--- src/rtl/kbest_elect_ctrl_if.sv ---
// Parent-group input and survivor output bundle for the K-best election controller.
interface kbest_elect_ctrl_if #(
    parameter int N      = 2,
    parameter int K      = 4,
    parameter int ERR_WL = 16
);
    logic                           in_valid;
    logic                           in_ready;
    logic [K*4-1:0][N*2-1:0]        PATH_in;
    logic [K*4-1:0][ERR_WL-1:0]     PED_in;
    logic                           out_valid;
    logic                           out_ready;
    logic [K-1:0][N*2-1:0]          PATH_out;
    logic [K-1:0][ERR_WL-1:0]       PED_out;
    logic [K-1:0][1:0]              SRC_out;
    logic                           busy;

    modport master (
        output in_valid, PATH_in, PED_in, out_ready,
        input  in_ready, out_valid, PATH_out, PED_out, SRC_out, busy
    );

    modport slave (
        input  in_valid, PATH_in, PED_in, out_ready,
        output in_ready, out_valid, PATH_out, PED_out, SRC_out, busy
    );
endinterface

--- src/rtl/kbest_elect_ctrl.sv ---
// Sequential K-best survivor election: one survivor per cycle from K=4 sorted parent groups.
// Optional ELECT_PED_NORM_EN: store survivor PEDs relative to the layer minimum.
module kbest_elect_ctrl #(
    parameter int N      = 2,
    parameter int K      = 4,
    parameter int ERR_WL = 16
) (
    input  logic               clk,
    input  logic               rst_n,
    input  logic               flush,
    kbest_elect_ctrl_if.slave  bus
);
    localparam int NE = K * 4;
    localparam int PW = N * 2;

    typedef enum logic [1:0] {IDLE, ELECT, DONE} state_t;

    state_t                   state;
    logic [NE-1:0][PW-1:0]    path_r;
    logic [NE-1:0][ERR_WL-1:0] ped_r;
    logic [K-1:0][2:0]        ptr;
    logic [1:0]               cnt;
    logic [K-1:0][PW-1:0]     path_o;
    logic [K-1:0][ERR_WL-1:0] ped_o;
    logic [K-1:0][1:0]        src_o;
    logic                     out_valid_r;
    logic                     busy_r;
`ifdef ELECT_PED_NORM_EN
    logic [ERR_WL-1:0]        min_ped;
`endif

    // Head of each group: entry ptr[j], exhausted once ptr[j] reaches 4.
    logic [K-1:0]             cand_vld;
    logic [K-1:0][ERR_WL-1:0] cand_ped;
    logic [K-1:0][PW-1:0]     cand_path;

    for (genvar j = 0; j < K; j++) begin : g_head
        localparam logic [1:0] GJ = 2'(j);
        assign cand_vld[j]  = ~ptr[j][2];
        assign cand_ped[j]  = ped_r[{GJ, ptr[j][1:0]}];
        assign cand_path[j] = path_r[{GJ, ptr[j][1:0]}];
    end

    logic [1:0]        win_idx;
    logic [ERR_WL-1:0] win_ped;
    logic [PW-1:0]     win_path;
    logic              found;
    logic [ERR_WL-1:0] store_ped;

    // Strict less-than keeps the lowest group index on ties.
    always_comb begin
        win_idx  = '0;
        win_ped  = '0;
        win_path = '0;
        found    = 1'b0;
        for (int j = 0; j < K; j++) begin
            if (cand_vld[j] && (!found || cand_ped[j] < win_ped)) begin
                found    = 1'b1;
                win_idx  = 2'(j);
                win_ped  = cand_ped[j];
                win_path = cand_path[j];
            end
        end
    end

`ifdef ELECT_PED_NORM_EN
    // Survivor 0 is the global minimum, so later differences never go negative.
    assign store_ped = (cnt == 2'd0) ? '0 : win_ped - min_ped;
`else
    assign store_ped = win_ped;
`endif

    always_ff @(posedge clk or negedge rst_n) begin
        if (!rst_n) begin
            state       <= IDLE;
            path_r      <= '0;
            ped_r       <= '0;
            ptr         <= '0;
            cnt         <= '0;
            path_o      <= '0;
            ped_o       <= '0;
            src_o       <= '0;
            out_valid_r <= 1'b0;
            busy_r      <= 1'b0;
`ifdef ELECT_PED_NORM_EN
            min_ped     <= '0;
`endif
        end else if (flush) begin
            state       <= IDLE;
            ptr         <= '0;
            cnt         <= '0;
            path_o      <= '0;
            ped_o       <= '0;
            src_o       <= '0;
            out_valid_r <= 1'b0;
            busy_r      <= 1'b0;
        end else begin
            case (state)
                IDLE: begin
                    if (bus.in_valid) begin
                        path_r <= bus.PATH_in;
                        ped_r  <= bus.PED_in;
                        ptr    <= '0;
                        cnt    <= '0;
                        busy_r <= 1'b1;
                        state  <= ELECT;
                    end
                end
                ELECT: begin
                    path_o[cnt] <= win_path;
                    ped_o[cnt]  <= store_ped;
                    src_o[cnt]  <= win_idx;
`ifdef ELECT_PED_NORM_EN
                    if (cnt == 2'd0) min_ped <= win_ped;
`endif
                    if (!ptr[win_idx][2]) ptr[win_idx] <= ptr[win_idx] + 3'd1;
                    cnt <= cnt + 2'd1;
                    if (cnt == 2'(K - 1)) begin
                        out_valid_r <= 1'b1;
                        state       <= DONE;
                    end
                end
                DONE: begin
                    if (bus.out_ready) begin
                        out_valid_r <= 1'b0;
                        busy_r      <= 1'b0;
                        state       <= IDLE;
                    end
                end
                default: state <= IDLE;
            endcase
        end
    end

    assign bus.in_ready  = (state == IDLE);
    assign bus.out_valid = out_valid_r;
    assign bus.busy      = busy_r;
    assign bus.PATH_out  = path_o;
    assign bus.PED_out   = ped_o;
    assign bus.SRC_out   = src_o;
endmodule

--- src/flat_wrapper.sv ---
// flat-port wrapper written by rule: the top's interface ports become plain ports
module kbest_elect_ctrl_flat 
#(
    parameter int N      = 2,
    parameter int K      = 4,
    parameter int ERR_WL = 16
)
  (clk, rst_n, flush, bus_in_valid, bus_PATH_in, bus_PED_in, bus_out_ready, bus_in_ready, bus_out_valid, bus_PATH_out, bus_PED_out, bus_SRC_out, bus_busy);
  kbest_elect_ctrl_if #(.N(N), .K(K), .ERR_WL(ERR_WL)) bus_i ();
  input  logic clk;
  input  logic rst_n;
  input  logic flush;
  input wire logic [$bits(bus_i.in_valid)-1:0] bus_in_valid;
  input wire logic [$bits(bus_i.PATH_in)-1:0] bus_PATH_in;
  input wire logic [$bits(bus_i.PED_in)-1:0] bus_PED_in;
  input wire logic [$bits(bus_i.out_ready)-1:0] bus_out_ready;
  output wire logic [$bits(bus_i.in_ready)-1:0] bus_in_ready;
  output wire logic [$bits(bus_i.out_valid)-1:0] bus_out_valid;
  output wire logic [$bits(bus_i.PATH_out)-1:0] bus_PATH_out;
  output wire logic [$bits(bus_i.PED_out)-1:0] bus_PED_out;
  output wire logic [$bits(bus_i.SRC_out)-1:0] bus_SRC_out;
  output wire logic [$bits(bus_i.busy)-1:0] bus_busy;
  assign bus_i.in_valid = bus_in_valid;
  assign bus_i.PATH_in = bus_PATH_in;
  assign bus_i.PED_in = bus_PED_in;
  assign bus_i.out_ready = bus_out_ready;
  assign bus_in_ready = bus_i.in_ready;
  assign bus_out_valid = bus_i.out_valid;
  assign bus_PATH_out = bus_i.PATH_out;
  assign bus_PED_out = bus_i.PED_out;
  assign bus_SRC_out = bus_i.SRC_out;
  assign bus_busy = bus_i.busy;
  kbest_elect_ctrl #(.N(N), .K(K), .ERR_WL(ERR_WL)) u_core (.clk(clk), .rst_n(rst_n), .flush(flush), .bus(bus_i));
endmodule
--- config.mk ---
export PLATFORM = ihp-sg13g2
export DESIGN_NAME = kbest_elect_ctrl_flat
export DESIGN_NICKNAME = d
export VERILOG_FILES = /design/src/rtl/kbest_elect_ctrl_if.sv /design/src/rtl/kbest_elect_ctrl.sv /design/src/flat_wrapper.sv
export SDC_FILE = /design/constraint.sdc
export NUM_CORES = 1
export LEC_CHECK = 0
export ABC_AREA = 1
export BUFFER_PORTS_ARGS = -buffer_cell sg13g2_buf_1
export CAP_MARGIN = 25
export CORE_AREA = 30 30 293 296
export CTS_CLUSTER_DIAMETER = 50
export DETAILED_ROUTE_END_ITERATION = 6
export DIE_AREA = 0 0 323 326
export MAX_ROUTING_LAYER = Metal4
export PLACE_DENSITY_LB_ADDON = 0.05
export SYNTH_ARGS = -nofsm -noshare
export SYNTH_HDL_FRONTEND = slang
export SYNTH_SLANG_ARGS = --single-unit
--- constraint.sdc ---
create_clock -name clk -period 4.8 [get_ports clk]
set_input_delay 0.72 -clock clk [delete_from_list [all_inputs] [get_ports clk]]
set_output_delay 0.72 -clock clk [all_outputs]
set_load 0.01 [all_outputs]
==> flow_results.org, run 1 <==
** STA
- Across all setup checks in the final design, the least slack found is 0.181 ns.
- Peak clock frequency supported by timing :: 216 MHz
- The clock arrives with 0.00717 ns of skew.
- Worst rel slew slack :: 85.8%
- Hold violation count in the final report :: 0
- Pins over their fanout limit :: 1
- At the pin with the least slew margin, the transition time is 0.356 ns.
- # setup viols final :: 0
- The count of final max-slew check failures is 0.
- The worst path uses 96.2% of the clock period.
- Setup TNS :: 0 ns
- Post-route minimum period :: between 4 and 5 ns

** Worst setup path
- The worst register-to-register path begins at u_core.ptr[0]$_DFFE_PN0P_.
- On the worst path, the slowest cell contributes a delay of ~0.28 ns.
- Of all nets on the critical path, the largest fanout is 8.
- Category of the worst setup path capture point :: flip-flop
- STA classifies the critical path startpoint as a flip-flop.
- Worst endpoint data arrival time :: 4.89 ns
- At the worst endpoint, the required time is a little over 5 ns.
- The critical path is of the flip-flop to flip-flop type.
- Most frequent CP cell :: sg13g2_nand2_2
- The largest individual stage delay along the critical path comes from the cell sg13g2_dfrbpq_2.
- In this run the worst setup path begins at u_core.ptr[0]$_DFFE_PN0P_.

** Routing
- Detailed-router iteration count before antenna repair :: 5
- Iteration-0 DRC Markers :: 876
- Post-detailed-route wirelength per cell :: 32.1 µm
- The detail route stage leaves a number of antenna-violating nets equal to 0.
- Number of vias in the routed layout :: 17.8k
- For this run, design rule violations remaining after detail routing come to 0.
- In the routed layout, each cell is associated on average with a via count of 5.98.
- Total wirelength of the detailed-routed design :: approximately 96000 µm

** Clock network
- Skew-Pair Late Insertion Delay :: 0.41 ns
- After clock tree synthesis, the clock-pin slew on the worst setup and hold paths is 0.02 ns.
- CTS saw ~430 sinks.
- Number of buffers inserted by hold repair at cts :: 0
- Root buffer cell :: sg13g2_buf_8
- The H-tree was split into 4 levels.
- No sink is reached through more buffers than the 3 on the longest clock path.
- Clock tree synthesis inserted a total of 82 buffers.
- TritonCTS built the clock tree.

** Synthesis
- Sequential cells were found to cover 54.5% of the synthesized design area.
- Post-Synthesis Mean Instance Area :: 16.8 µm²
- After Yosys synthesis, XOR and XNOR cells account for 0.0759% of the synthesized area.
- Number of storage elements in the synthesis netlist :: 426
- The netlist uses 35 different library cells.
- Post-synthesis cell count :: 2273
- In the synthesized netlist, mux cells make up 9.48% of the area.
- After synthesis, the largest family of logic cells by area is compound AO/OA/AOI/OAI gates.
- For this run, the number of Yosys warnings is 1.
- Area fraction in compound gates after synthesis :: around 14%
- The number of nets handed over by synthesis was 2598.
- Summing the areas of all and, or, nand and nor instances in the mapped netlist gives a little over an eighth of the synthesized area.
- The mapped netlist covers around 0.038 mm².

** Pwr
- Peak ir drop on the vdd network :: 23.3 mV
- Total power :: 16.5 mW
- Leakage :: 1750 nW
- Power spread over the standard cell area amounts to 351 mW/mm².

** Finish
- The number of antenna diodes in the final layout is 0.
- After the last flow step, the layout net total stands at 3260.
- Layout cell share with drive strength beyond 1 :: 8.60%
- Final Instance Count excl. Fillers :: 2978
- The filler cells instantiated in the layout total 3291.
- Share of the core filled with cells :: 67.8%
- Area growth from synthesis to layout :: 23.0%

** Global route
- Aggregate global routing overflow :: 0
- The via count of the first global-routing pass is 18.5k.
- Entering global routing, the biggest net connects 17 pins.
- Global routing used 15.8% of the available tracks.
- First-pass GRT wire length :: 139000 µm
- The initial antenna violation count was 0.

** Worst hold path
- Class of the tightest hold or removal check :: flip-flop to flip-flop
- Startpoint of the tightest hold check path :: u_core.bus.PED_out[38]$_DFFE_PN0P_

** Floorplanning
- The initial utilization of the core area, before any placement, comes to 55.1%.
- Chip Width :: between 300 and 400 µm
- In this run the core area contains 70 standard-cell rows.
- CORE AREA :: about 0.069 mm²
- Die Footprint :: roughly 0.11 mm²
- # Taps :: 0
- Vert. Die Dim :: 326 µm
- 416 I/O pins were placed.

** Place
- Count of buffers inserted at the top-level ports :: a little over 400
- After detailed placement, the design holds a cell count of 2783.
- Detailed placer's ending HPWL :: 78100 µm
- Post-placement worst setup slack :: -0.127 ns
- Placer congestion estimate :: 0.716

** Status
- Violations in the final reports :: max-fanout violations
- Run status :: finished with violations

** Job
- The tool flagged a number of max-cap violations equal to 0.
[critical path: cells and delay by family (launching register included)]
family	cells	cell delay [ns]
and+or+nand+nor	40	2.99
buffers and inverters	8	0.80
DFF	1	0.28
AOI/OAI and AO/OA	6	0.41
[power by group]
part	total (mW)	switching (mW)	internal (mW)
clock	4.45	1.29	3.16
combinational	6.24	3.92	2.31
sequential	5.83	0.226	5.60
total	16.5	5.44	11.1
[cells in the final DEF (no fill, tap or decap), types with 17 or more instances in the layout]
cell               n
sg13g2_inv_2      17
sg13g2_nand2_2    43
sg13g2_buf_8      19
sg13g2_a21oi_1   265
sg13g2_mux2_1    200
sg13g2_buf_2      23
sg13g2_inv_1     260
sg13g2_nand3_1    42
sg13g2_buf_1     687
sg13g2_a22oi_1    48
sg13g2_o21ai_1   234
sg13g2_nor2_1    194
sg13g2_buf_16    100
sg13g2_nand2b_1   22
sg13g2_nand2_1   318
sg13g2_dfrbpq_1  422
[sequential cells by signal (all words and copies together), names as in the netlist]
register,cells
u_core.ped_r,256
u_core.bus.PATH_out,16
u_core.bus.out_valid,1
u_core.path_r,64
u_core.bus.PED_out,64
u_core.cnt,2
u_core.bus.SRC_out,8
u_core.state,2
u_core.ptr,12
u_core.bus.busy,1
[final timing paths]
path,endpoint,slack [ns],cells after the start
setup reg to reg,u_core.bus.PATH_out[4]$_DFFE_PN0P_,0.18,54
hold / removal,u_core.bus.PED_out[38]$_DFFE_PN0P_,0.29,2
max in group asynchronous,u_core.ped_r[51]$_DFFE_PN0P_,2.80,6
hold reg to reg,u_core.bus.PED_out[38]$_DFFE_PN0P_,0.29,2
setup / recovery,u_core.bus.PATH_out[4]$_DFFE_PN0P_,0.18,54
min in group asynchronous,u_core.ped_r[183]$_DFFE_PN0P_,0.75,1
[area by class of cell]
class | instances | area, µm² | share of cell area, %
timing repair buffer | 735 | 5660 | 12.0
clock inverter | 19 | 138 | 0.293
clock buffer | 108 | 4720 | 10.0
sequential | 426 | 20900 | 44.4
multi-input combinational | 1424 | 14200 | 30.1
inverter | 266 | 1510 | 3.21
[routing by layer]
metal	share of wire [%]	vias to the layer above	global-route usage, %	routed length, µm
Metal1	-	9167	-	-
Metal2	49	8324	26.3	47300
Metal3	48	331	20.0	46000
Metal4	2.4	0	0.0799	2300
Metal5	0	-	-	0
[cell families after synthesis]
group	Yosys count
buffers and inverters	423
AO/OA/AOI/OAI	566
multiplexers	200
AND/OR/NAND/NOR	656
XOR/XNOR	2
flip-flops	426
[stage by stage]
stage / cell area (µm²) / hold slack, ns
final: 47100 / 0.288
after floorplan: 38300 / 0.266
after detailed placement: 41300 / 0.279
after CTS: 46300 / 0.287
after global placement: 41300 / 0.276
after global routing: 47100 / 0.300
[cell usage after synthesis (all sizes together)]
cell,count,area share [%]
nand2,361,7.2
buf,157,4.8
nand3b,2,0.066
inv,266,3.9
nand3,42,1.0
nor4,3,0.085
nor2,203,3.9
xnor2,2,0.076
nor2b,4,0.095
nor3,5,0.16
a21o,7,0.24
nand4,5,0.14
o21ai,234,5.5
or2,2,0.047
dfrbpq,426,55
mux2,200,9.5
a21oi,276,6.6
nand2b,24,0.60
a22oi,48,1.4
a221oi,1,0.038
and4,1,0.038
and2,4,0.095
[what timing repair did]
item                                   4_1_cts  5_1_grt
endpoints found under the hold margin        0        0
resized for setup                            3       84
setup buffers                               20       51
pin swaps                                    3       41
setup endpoints to repair                   73       92
gates cloned                                 0        0
Power figures use the tool's default switching activity.
==> run 2: changes to the inputs <==
--- a/config.mk
+++ b/config.mk
@@ -8,10 +8,11 @@
 export ABC_AREA = 1
 export BUFFER_PORTS_ARGS = -buffer_cell sg13g2_buf_1
 export CAP_MARGIN = 25
-export CORE_AREA = 30 30 293 296
+export CORE_AREA = 30 30 295 298
 export CTS_CLUSTER_DIAMETER = 50
 export DETAILED_ROUTE_END_ITERATION = 6
-export DIE_AREA = 0 0 323 326
+export DIE_AREA = 0 0 325 328
+export GPL_TIMING_DRIVEN = 0
 export MAX_ROUTING_LAYER = Metal4
 export PLACE_DENSITY_LB_ADDON = 0.05
 export SYNTH_ARGS = -nofsm -noshare
==> flow_results.org, run 2 (synthesis gave the netlist of run 1 again) <==
** Status
- Run status :: finished with violations
- Violations in the final reports :: max-fanout violations, negative setup slack

** Routing
- Iteration-0 DRC Markers :: between 1k and 1.5k
- The final layout contains routed wiring with a total length of 108000 µm.
- Post-detailed-route wirelength per cell :: 34.6 µm
- Detailed-router iteration count before antenna repair :: 4
- In the routed layout, each cell is associated on average with a via count of 6.11.
- Once detail routing completed, the nets flagged for antenna violations numbered 0.
- After detailed routing, the number of remaining DRC violations is 0.
- Number of vias in the routed layout :: 19.1k

** Job
- Across the run, the number of max-cap violations was 0.

** Floorplanning
- Chip Width :: 325 µm
- # Taps :: 0
- Row generation in the floorplan step produced 70 rows.
- Starting Density :: 54.7%
- The floorplan step defined a core boundary enclosing ~0.070 mm².
- Die Footprint :: 0.107 mm²
- Measured along the y axis, the die boundary spans 328 µm.
- During I/O placement, the number of pins put on the boundary was ~420.

** Finish
- Seq. cell area :: about 0.021 mm²
- Most common cell after layout, fill and taps aside :: sg13g2_buf_1
- Share of the core filled with cells :: 70.2%
- In the layout the commonest cells are 778 x sg13g2_buf_1, 423 x sg13g2_dfrbpq_1, 300 x sg13g2_nand2_1.
- Ranked by flip-flop count, first place goes to u_core.ped_r.
- Final net count :: 3396
- Count of filler cells inserted in the layout :: 3223
- Summing all non-filler instances in the final layout gives an area of 0.0491 mm².
- 0 antenna diodes ended up in the layout.
- In the final layout, the multi-input gates occupy 0.0143 mm².
- The area growth from synthesis to layout is 28.4%.
- The post-route netlist has 10.5% of its cells at a drive strength greater than 1.
- Flip-flop count of the largest register after layout :: 256

** Clock network
- The H-tree was split into 4 levels.
- Maximum buffer depth of the clock tree :: 3
- After clock tree synthesis, the clock-pin slew on the worst setup and hold paths is about 0.020 ns.
- TritonCTS built the clock tree.
- Clock tree synthesis selected as its root buffer the cell sg13g2_buf_8.
- Number of clock buffers inserted by TritonCTS :: 82
- Number of sinks handled by clock tree synthesis :: roughly 430
- Skew-Pair Late Insertion Delay :: approximately 0.4 ns
- Hold repair after CTS inserted 0 buffers.

** Worst setup path
- The critical path crosses 61 cells after its start point.
- Number of buffer and inverter stages on the critical path :: 31
- The worst register-to-register path ends at u_core.bus.PED_out[5]$_DFFE_PN0P_.
- By instance count, the cell type seen most on the critical path is sg13g2_nand2_2.
- Setup slack on the worst reg-to-reg path comes out at -0.19 ns.
- The slowest stage of the critical path is the sg13g2_dfrbpq_2 cell.
- Count of cells along the worst register-to-register path :: 61
- CP top delay family :: buffers and inverters
- STA puts the critical path data required time at 5.06 ns.
- STA classifies the critical path startpoint as a flip-flop.
- The worst register-to-register path begins at u_core.ptr[3]$_DFFE_PN0P_.
- The critical path in this run is classified as flip-flop to flip-flop.
- CP peak stage delay :: approximately 0.23 ns
- STA classifies the critical path endpoint as a flip-flop.
- Worst endpoint data arrival time :: roughly 5.3 ns
- Along the worst path, the maximum fanout reaches 8.

** STA
- Pins over their fanout limit :: 1
- Unrepaired setup endpoints after global routing :: yes
- Setup violations remaining at the end of the flow were counted as 73.
- Slew @ Worst Pin :: 0.429 ns
- The number of hold violations in the final report came to 0.
- Measured against its own limit, the worst slew margin works out to ~83%.
- Once routing completed, OpenROAD measured the worst setup slack at -0.191 ns.
- The clock arrives with 0.00667 ns of skew.
- Slew Viols, Final :: 0
- Share of the clock period used by the worst path :: 104%
- Post-route minimum period :: 4.99 ns
- Static timing analysis puts the maximum clock frequency at 200 MHz.

** Place
- In this run the tool buffered the top-level ports with 414 buffer cells.
- Placer congestion estimate :: 0.732
- In this run the cell area measured after placement is between 0.04 and 0.05 mm².
- Once detailed placement completed, the half-perimeter wirelength came to 86200 µm.

** Worst hold path
- Hold-critical path depth :: 2
- Endpoint of the worst hold-timing path :: u_core.bus.PED_out[48]$_DFFE_PN0P_
- The tightest min-delay check is of the flip-flop to flip-flop type.
- The worst hold path begins at u_core.bus.PED_out[48]$_DFFE_PN0P_.

** Pwr
- Leakage :: 1690 nW
- Across the VDD grid, the largest voltage drop is 13.8 mV.
- In this run the power density over the cells is 374 mW/mm².

** Global route
- First-pass GRT wire length :: about 150000 µm
- Vias in the first global route :: ~19k
- Antenna violations before repair :: 0
- Entering global routing, the biggest net connects 17 pins.
- For this run, the total global-route usage over all layers was measured as 17.6%.
- For this run the aggregate overflow at the end of global routing stands at 0.
run 2: how the worst max path moves through the flow:
stage	slack [ns]	from	endpoint
2_1_floorplan	1.01	u_core.ptr[0]$_DFFE_PN0P_	u_core.ptr[2]$_DFFE_PN0P_
3_5_place_dp	-1.64	u_core.ptr[0]$_DFFE_PN0P_	u_core.bus.PED_out[5]$_DFFE_PN0P_
5_1_grt	-0.45	u_core.ptr[3]$_DFFE_PN0P_	u_core.bus.PATH_out[11]$_DFFE_PN0P_
3_3_place_gp	-6.26	rst_n	u_core.path_r[5]$_DFFE_PN0P_
4_1_cts	0.002	u_core.ptr[0]$_DFFE_PN0P_	u_core.bus.PATH_out[1]$_DFFE_PN0P_
6_report	-0.19	u_core.ptr[3]$_DFFE_PN0P_	u_core.bus.PED_out[5]$_DFFE_PN0P_
run 2: timing repair:
action / CTS / global route
endpoints found under the setup margin: 100 / 100
pin swaps: 39 / 60
setup buffers: 67 / 59
resized for setup: 89 / 58
run 2: final cells by class:
class / instances / area share, %
sequential: 426 / 42.5
buffer: 145 / 3.51
timing repair buffer: 726 / 11.9
multi-input combinational: 1424 / 29.0
inverter: 266 / 3.08
clock inverter: 22 / 0.321
clock buffer: 109 / 9.71
run 2: metal layers:
metal	GRT usage, %	vias to the layer above	routed length [µm]
Metal1	-	9454	-
Metal2	29.7	8932	51900
Metal3	21.5	673	50700
Metal4	0.605	0	5420
Metal5	-	-	0
run 2: power by group:
group          internal (mW)  switching, mW
clock                   3.19           1.31
combinational           3.47           4.63
sequential              5.60          0.202
run 2: tightest hold or removal path, stage by stage (launching register included):
cell             delay, ns
sg13g2_dfrbpq_1       0.17
sg13g2_nand2_1        0.04
sg13g2_o21ai_1        0.04
run 2: through the flow:
| stage | total power, mW | std cells | TNS (ns) | hold slack, ns | setup WS (ns) |
|---|---|---|---|---|---|
| 2_1_floorplan | 10.1 | 2273 | 0 | 0.266 | 1.01 |
| 3_3_place_gp | 12.0 | 2687 | -2552.35 | 0.275 | -6.26 |
| 3_5_place_dp | 12.1 | 2876 | -127.89 | 0.279 | -1.64 |
| 4_1_cts | 17.5 | 3067 | 0 | 0.287 | 0.00151 |
| 5_1_grt | 19.2 | 3118 | -32.70 | 0.298 | -0.446 |
| 6_report | 18.4 | 3118 | -5.98 | 0.285 | -0.191 |
==> run 3: changes to the inputs <==
--- a/config.mk
+++ b/config.mk
@@ -18,3 +18,4 @@
 export SYNTH_ARGS = -nofsm -noshare
 export SYNTH_HDL_FRONTEND = slang
 export SYNTH_SLANG_ARGS = --single-unit
+export TNS_END_PERCENT = 5
==> flow_results.org, run 3 (synthesis gave the netlist of run 1 again) <==
** Worst setup path
- In this run the worst setup path terminates at u_core.ptr[11]$_DFFE_PN0P_.
- Req. time, crit path :: between 5 and 6 ns
- In this design, the stage delay of the slowest critical-path cell is 0.19 ns.
- The worst setup path is of the flip-flop to flip-flop kind.
- The slowest stage of the critical path belongs to the cell sg13g2_dfrbpq_2.
- Crit start category :: flip-flop
- The most critical setup path has its startpoint at u_core.ptr[0]$_DFFE_PN0P_.
- Reg2Reg Setup Slack :: -0.10 ns
- Crit Reg-Reg Endpoint :: u_core.ptr[11]$_DFFE_PN0P_
- The worst register-to-register path begins at u_core.ptr[0]$_DFFE_PN0P_.
- The most numerous cell type found on the critical path is sg13g2_nand2_2.
- Data arrives at the worst endpoint at 5.18 ns.
- Along the worst path, the maximum fanout reaches 8.
- The worst setup path is captured at a flip-flop.
- Count of cells along the worst register-to-register path :: 63

** Clock network
- Number of H-tree branching levels :: 4
- Clock-pin slew on the worst setup and hold paths :: around 0.020 ns
- Number of buffers inserted by hold repair at cts :: 0
- TritonCTS created 82 clock buffers.
- The cell sitting at the root of the clock tree is a sg13g2_buf_8.
- Maximum buffer depth of the clock tree :: 3
- The clock reaches the later pin of the worst-skew pair after 0.41 ns.
- CTS tree :: built
- Number of sinks handled by clock tree synthesis :: 426

** Routing
- Post-detailed-route wirelength per cell :: 34.5 µm
- Remaining antenna violation count :: 0
- Wires add up to 107000 µm.
- Using the TritonRoute via totals, the vias-per-cell ratio works out to 6.10.
- Number of vias in the routed layout :: 18.9k
- For this run, design rule violations remaining after detail routing come to 0.
- Detailed-router iteration count before antenna repair :: 5
- The detailed router finished its first iteration with roughly 1.3k violations.

** Finish
- Antenna cells :: 0
- Final net count :: about 3.4k
- Most common cell after layout, fill and taps aside :: sg13g2_buf_1
- The register with the most flip-flops in the layout has 256 of them.
- Layout cell share with drive strength beyond 1 :: 10.4%
- Compared with the post-synthesis result, the final layout area differs by 28.4%.
- In the layout the commonest cells are 764 x sg13g2_buf_1, 423 x sg13g2_dfrbpq_1, 309 x sg13g2_nand2_1.
- Register with the highest flop count :: u_core.ped_r

** STA
- The number of hold violations in the final report is 0.
- Unrepaired setup endpoints after global routing :: yes
- Final hold analysis gives a worst-case slack of 0.284 ns.
- Slew @ Worst Pin :: 0.429 ns
- # setup viols final :: 61
- Worst rel slew slack :: approximately 83%
- The number of max-fanout violations in the final report came to 1.
- Share of the clock period used by the worst path :: 102%
- The worst path in the final design needs a cycle of 4.90 ns, including I/O delays and setup.
- Slew Viols, Final :: 0
- Least setup slack across all paths after layout :: -0.101 ns
- Worst Skew :: 0.00662 ns
- Based on the critical path, the design can be clocked at up to 204 MHz.

** Floorplanning
- FP Rows :: 70
- For this configuration, the core starts out at a cell density of 54.7%.
- The die is 325 µm wide.
- # Taps :: 0
- I/O pin count :: 416
- In this run the standard cell core region covers 0.0700 mm².
- Vert. Die Dim :: about 330 µm
- The die covers ~0.11 mm².

** Pwr
- Peak ir drop on the vdd network :: 13.8 mV
- Leakage :: 1700 nW
- Power spread over the standard cell area amounts to 379 mW/mm².

** Place
- Placer congestion estimate :: 0.732
- OpenSTA, run right after detailed placement, puts the worst setup slack at -1.64 ns.
- During placement, the flow inserted port buffers numbering 414.
- Detailed placer's ending HPWL :: between 80000 and 90000 µm

** Global route
- GRT Util Overall :: 17.6%
- The first global-routing pass estimated 152000 µm of wire.
- After global routing the overflow that remains totals 0.
- Vias in the first global route :: 19.2k
- Antenna violations before repair :: 0
- Pin count of the biggest net entering global routing :: 17

** Worst hold path
- The path class of the tightest hold or removal check is flip-flop to flip-flop.

** Job
- Max capacitance violation total :: 0

** Status
- The checks that failed: max-fanout violations, negative setup slack.
- Run status :: finished with violations
-- run 3: per-layer routing --
layer   vias to the layer above  wire length, µm  global-route usage (%)
Metal2                     8873            51300                    29.7
Metal5                        -                0                       -
Metal1                     9428                -                       -
Metal4                        0             5450                   0.549
Metal3                      648            50600                    21.5
-- run 3: metrics by stage --
stage / total power [mW] / cell area [µm²] / setup TNS, ns / util, % / instances
floorplan: 10.1 / 38300 / 0 / - / 2273
global placement: 12.0 / 41300 / -2552.35 / 59.0 / 2687
detailed placement: 12.1 / 42600 / -127.89 / 60.9 / 2876
CTS: 17.6 / 48400 / -0.185 / 69.2 / 3063
global route: 19.4 / 49100 / -26.84 / 70.2 / 3107
finish: 18.6 / 49100 / -2.67 / 70.2 / 3107
-- run 3: cell type report --
type	count	area, µm²
buffer	152	1890
clock buffer	109	4770
clock inverter	22	158
fill	3218	20900
inverter	266	1510
multi-input combinational	1424	14200
sequential	426	20900
timing repair buffer	708	5690
-- run 3: how the worst min path moves through the flow --
stage | endpoint | cells past startpoint | slack [ns] | startpoint
after floorplan | u_core.ped_r[99]$_DFFE_PN0P_ | 2 | 0.27 | u_core.ped_r[99]$_DFFE_PN0P_
after CTS | u_core.bus.out_valid$_DFFE_PN0P_ | 2 | 0.29 | u_core.bus.out_valid$_DFFE_PN0P_
final | u_core.bus.PED_out[48]$_DFFE_PN0P_ | 2 | 0.28 | u_core.bus.PED_out[48]$_DFFE_PN0P_
after global routing | u_core.bus.PED_out[14]$_DFFE_PN0P_ | 2 | 0.30 | u_core.bus.PED_out[14]$_DFFE_PN0P_
after global placement | u_core.bus.PED_out[0]$_DFFE_PN0P_ | 2 | 0.27 | u_core.bus.PED_out[0]$_DFFE_PN0P_
after detailed placement | u_core.bus.out_valid$_DFFE_PN0P_ | 2 | 0.28 | u_core.bus.out_valid$_DFFE_PN0P_
-- run 3: where the power goes --
group	internal [mW]	switching, mW
combinational	3.68	4.63
clock	3.19	1.31
sequential	5.60	0.198
total	12.5	6.13
-- run 3: what timing repair did --
item	in CTS	in global routing
setup endpoints to repair	100	100
setup buffers	60	49
pin swaps	35	47
cloned	0	0
gates resized for setup	78	63
-- run 3: critical path, delay by kind of cell, from the launching register on --
kind / cells / cell delay (ns)
and+or+nand+nor: 33 / 1.99
buffers and inverters: 22 / 1.78
AOI/OAI and AO/OA: 8 / 0.78
DFF: 1 / 0.19
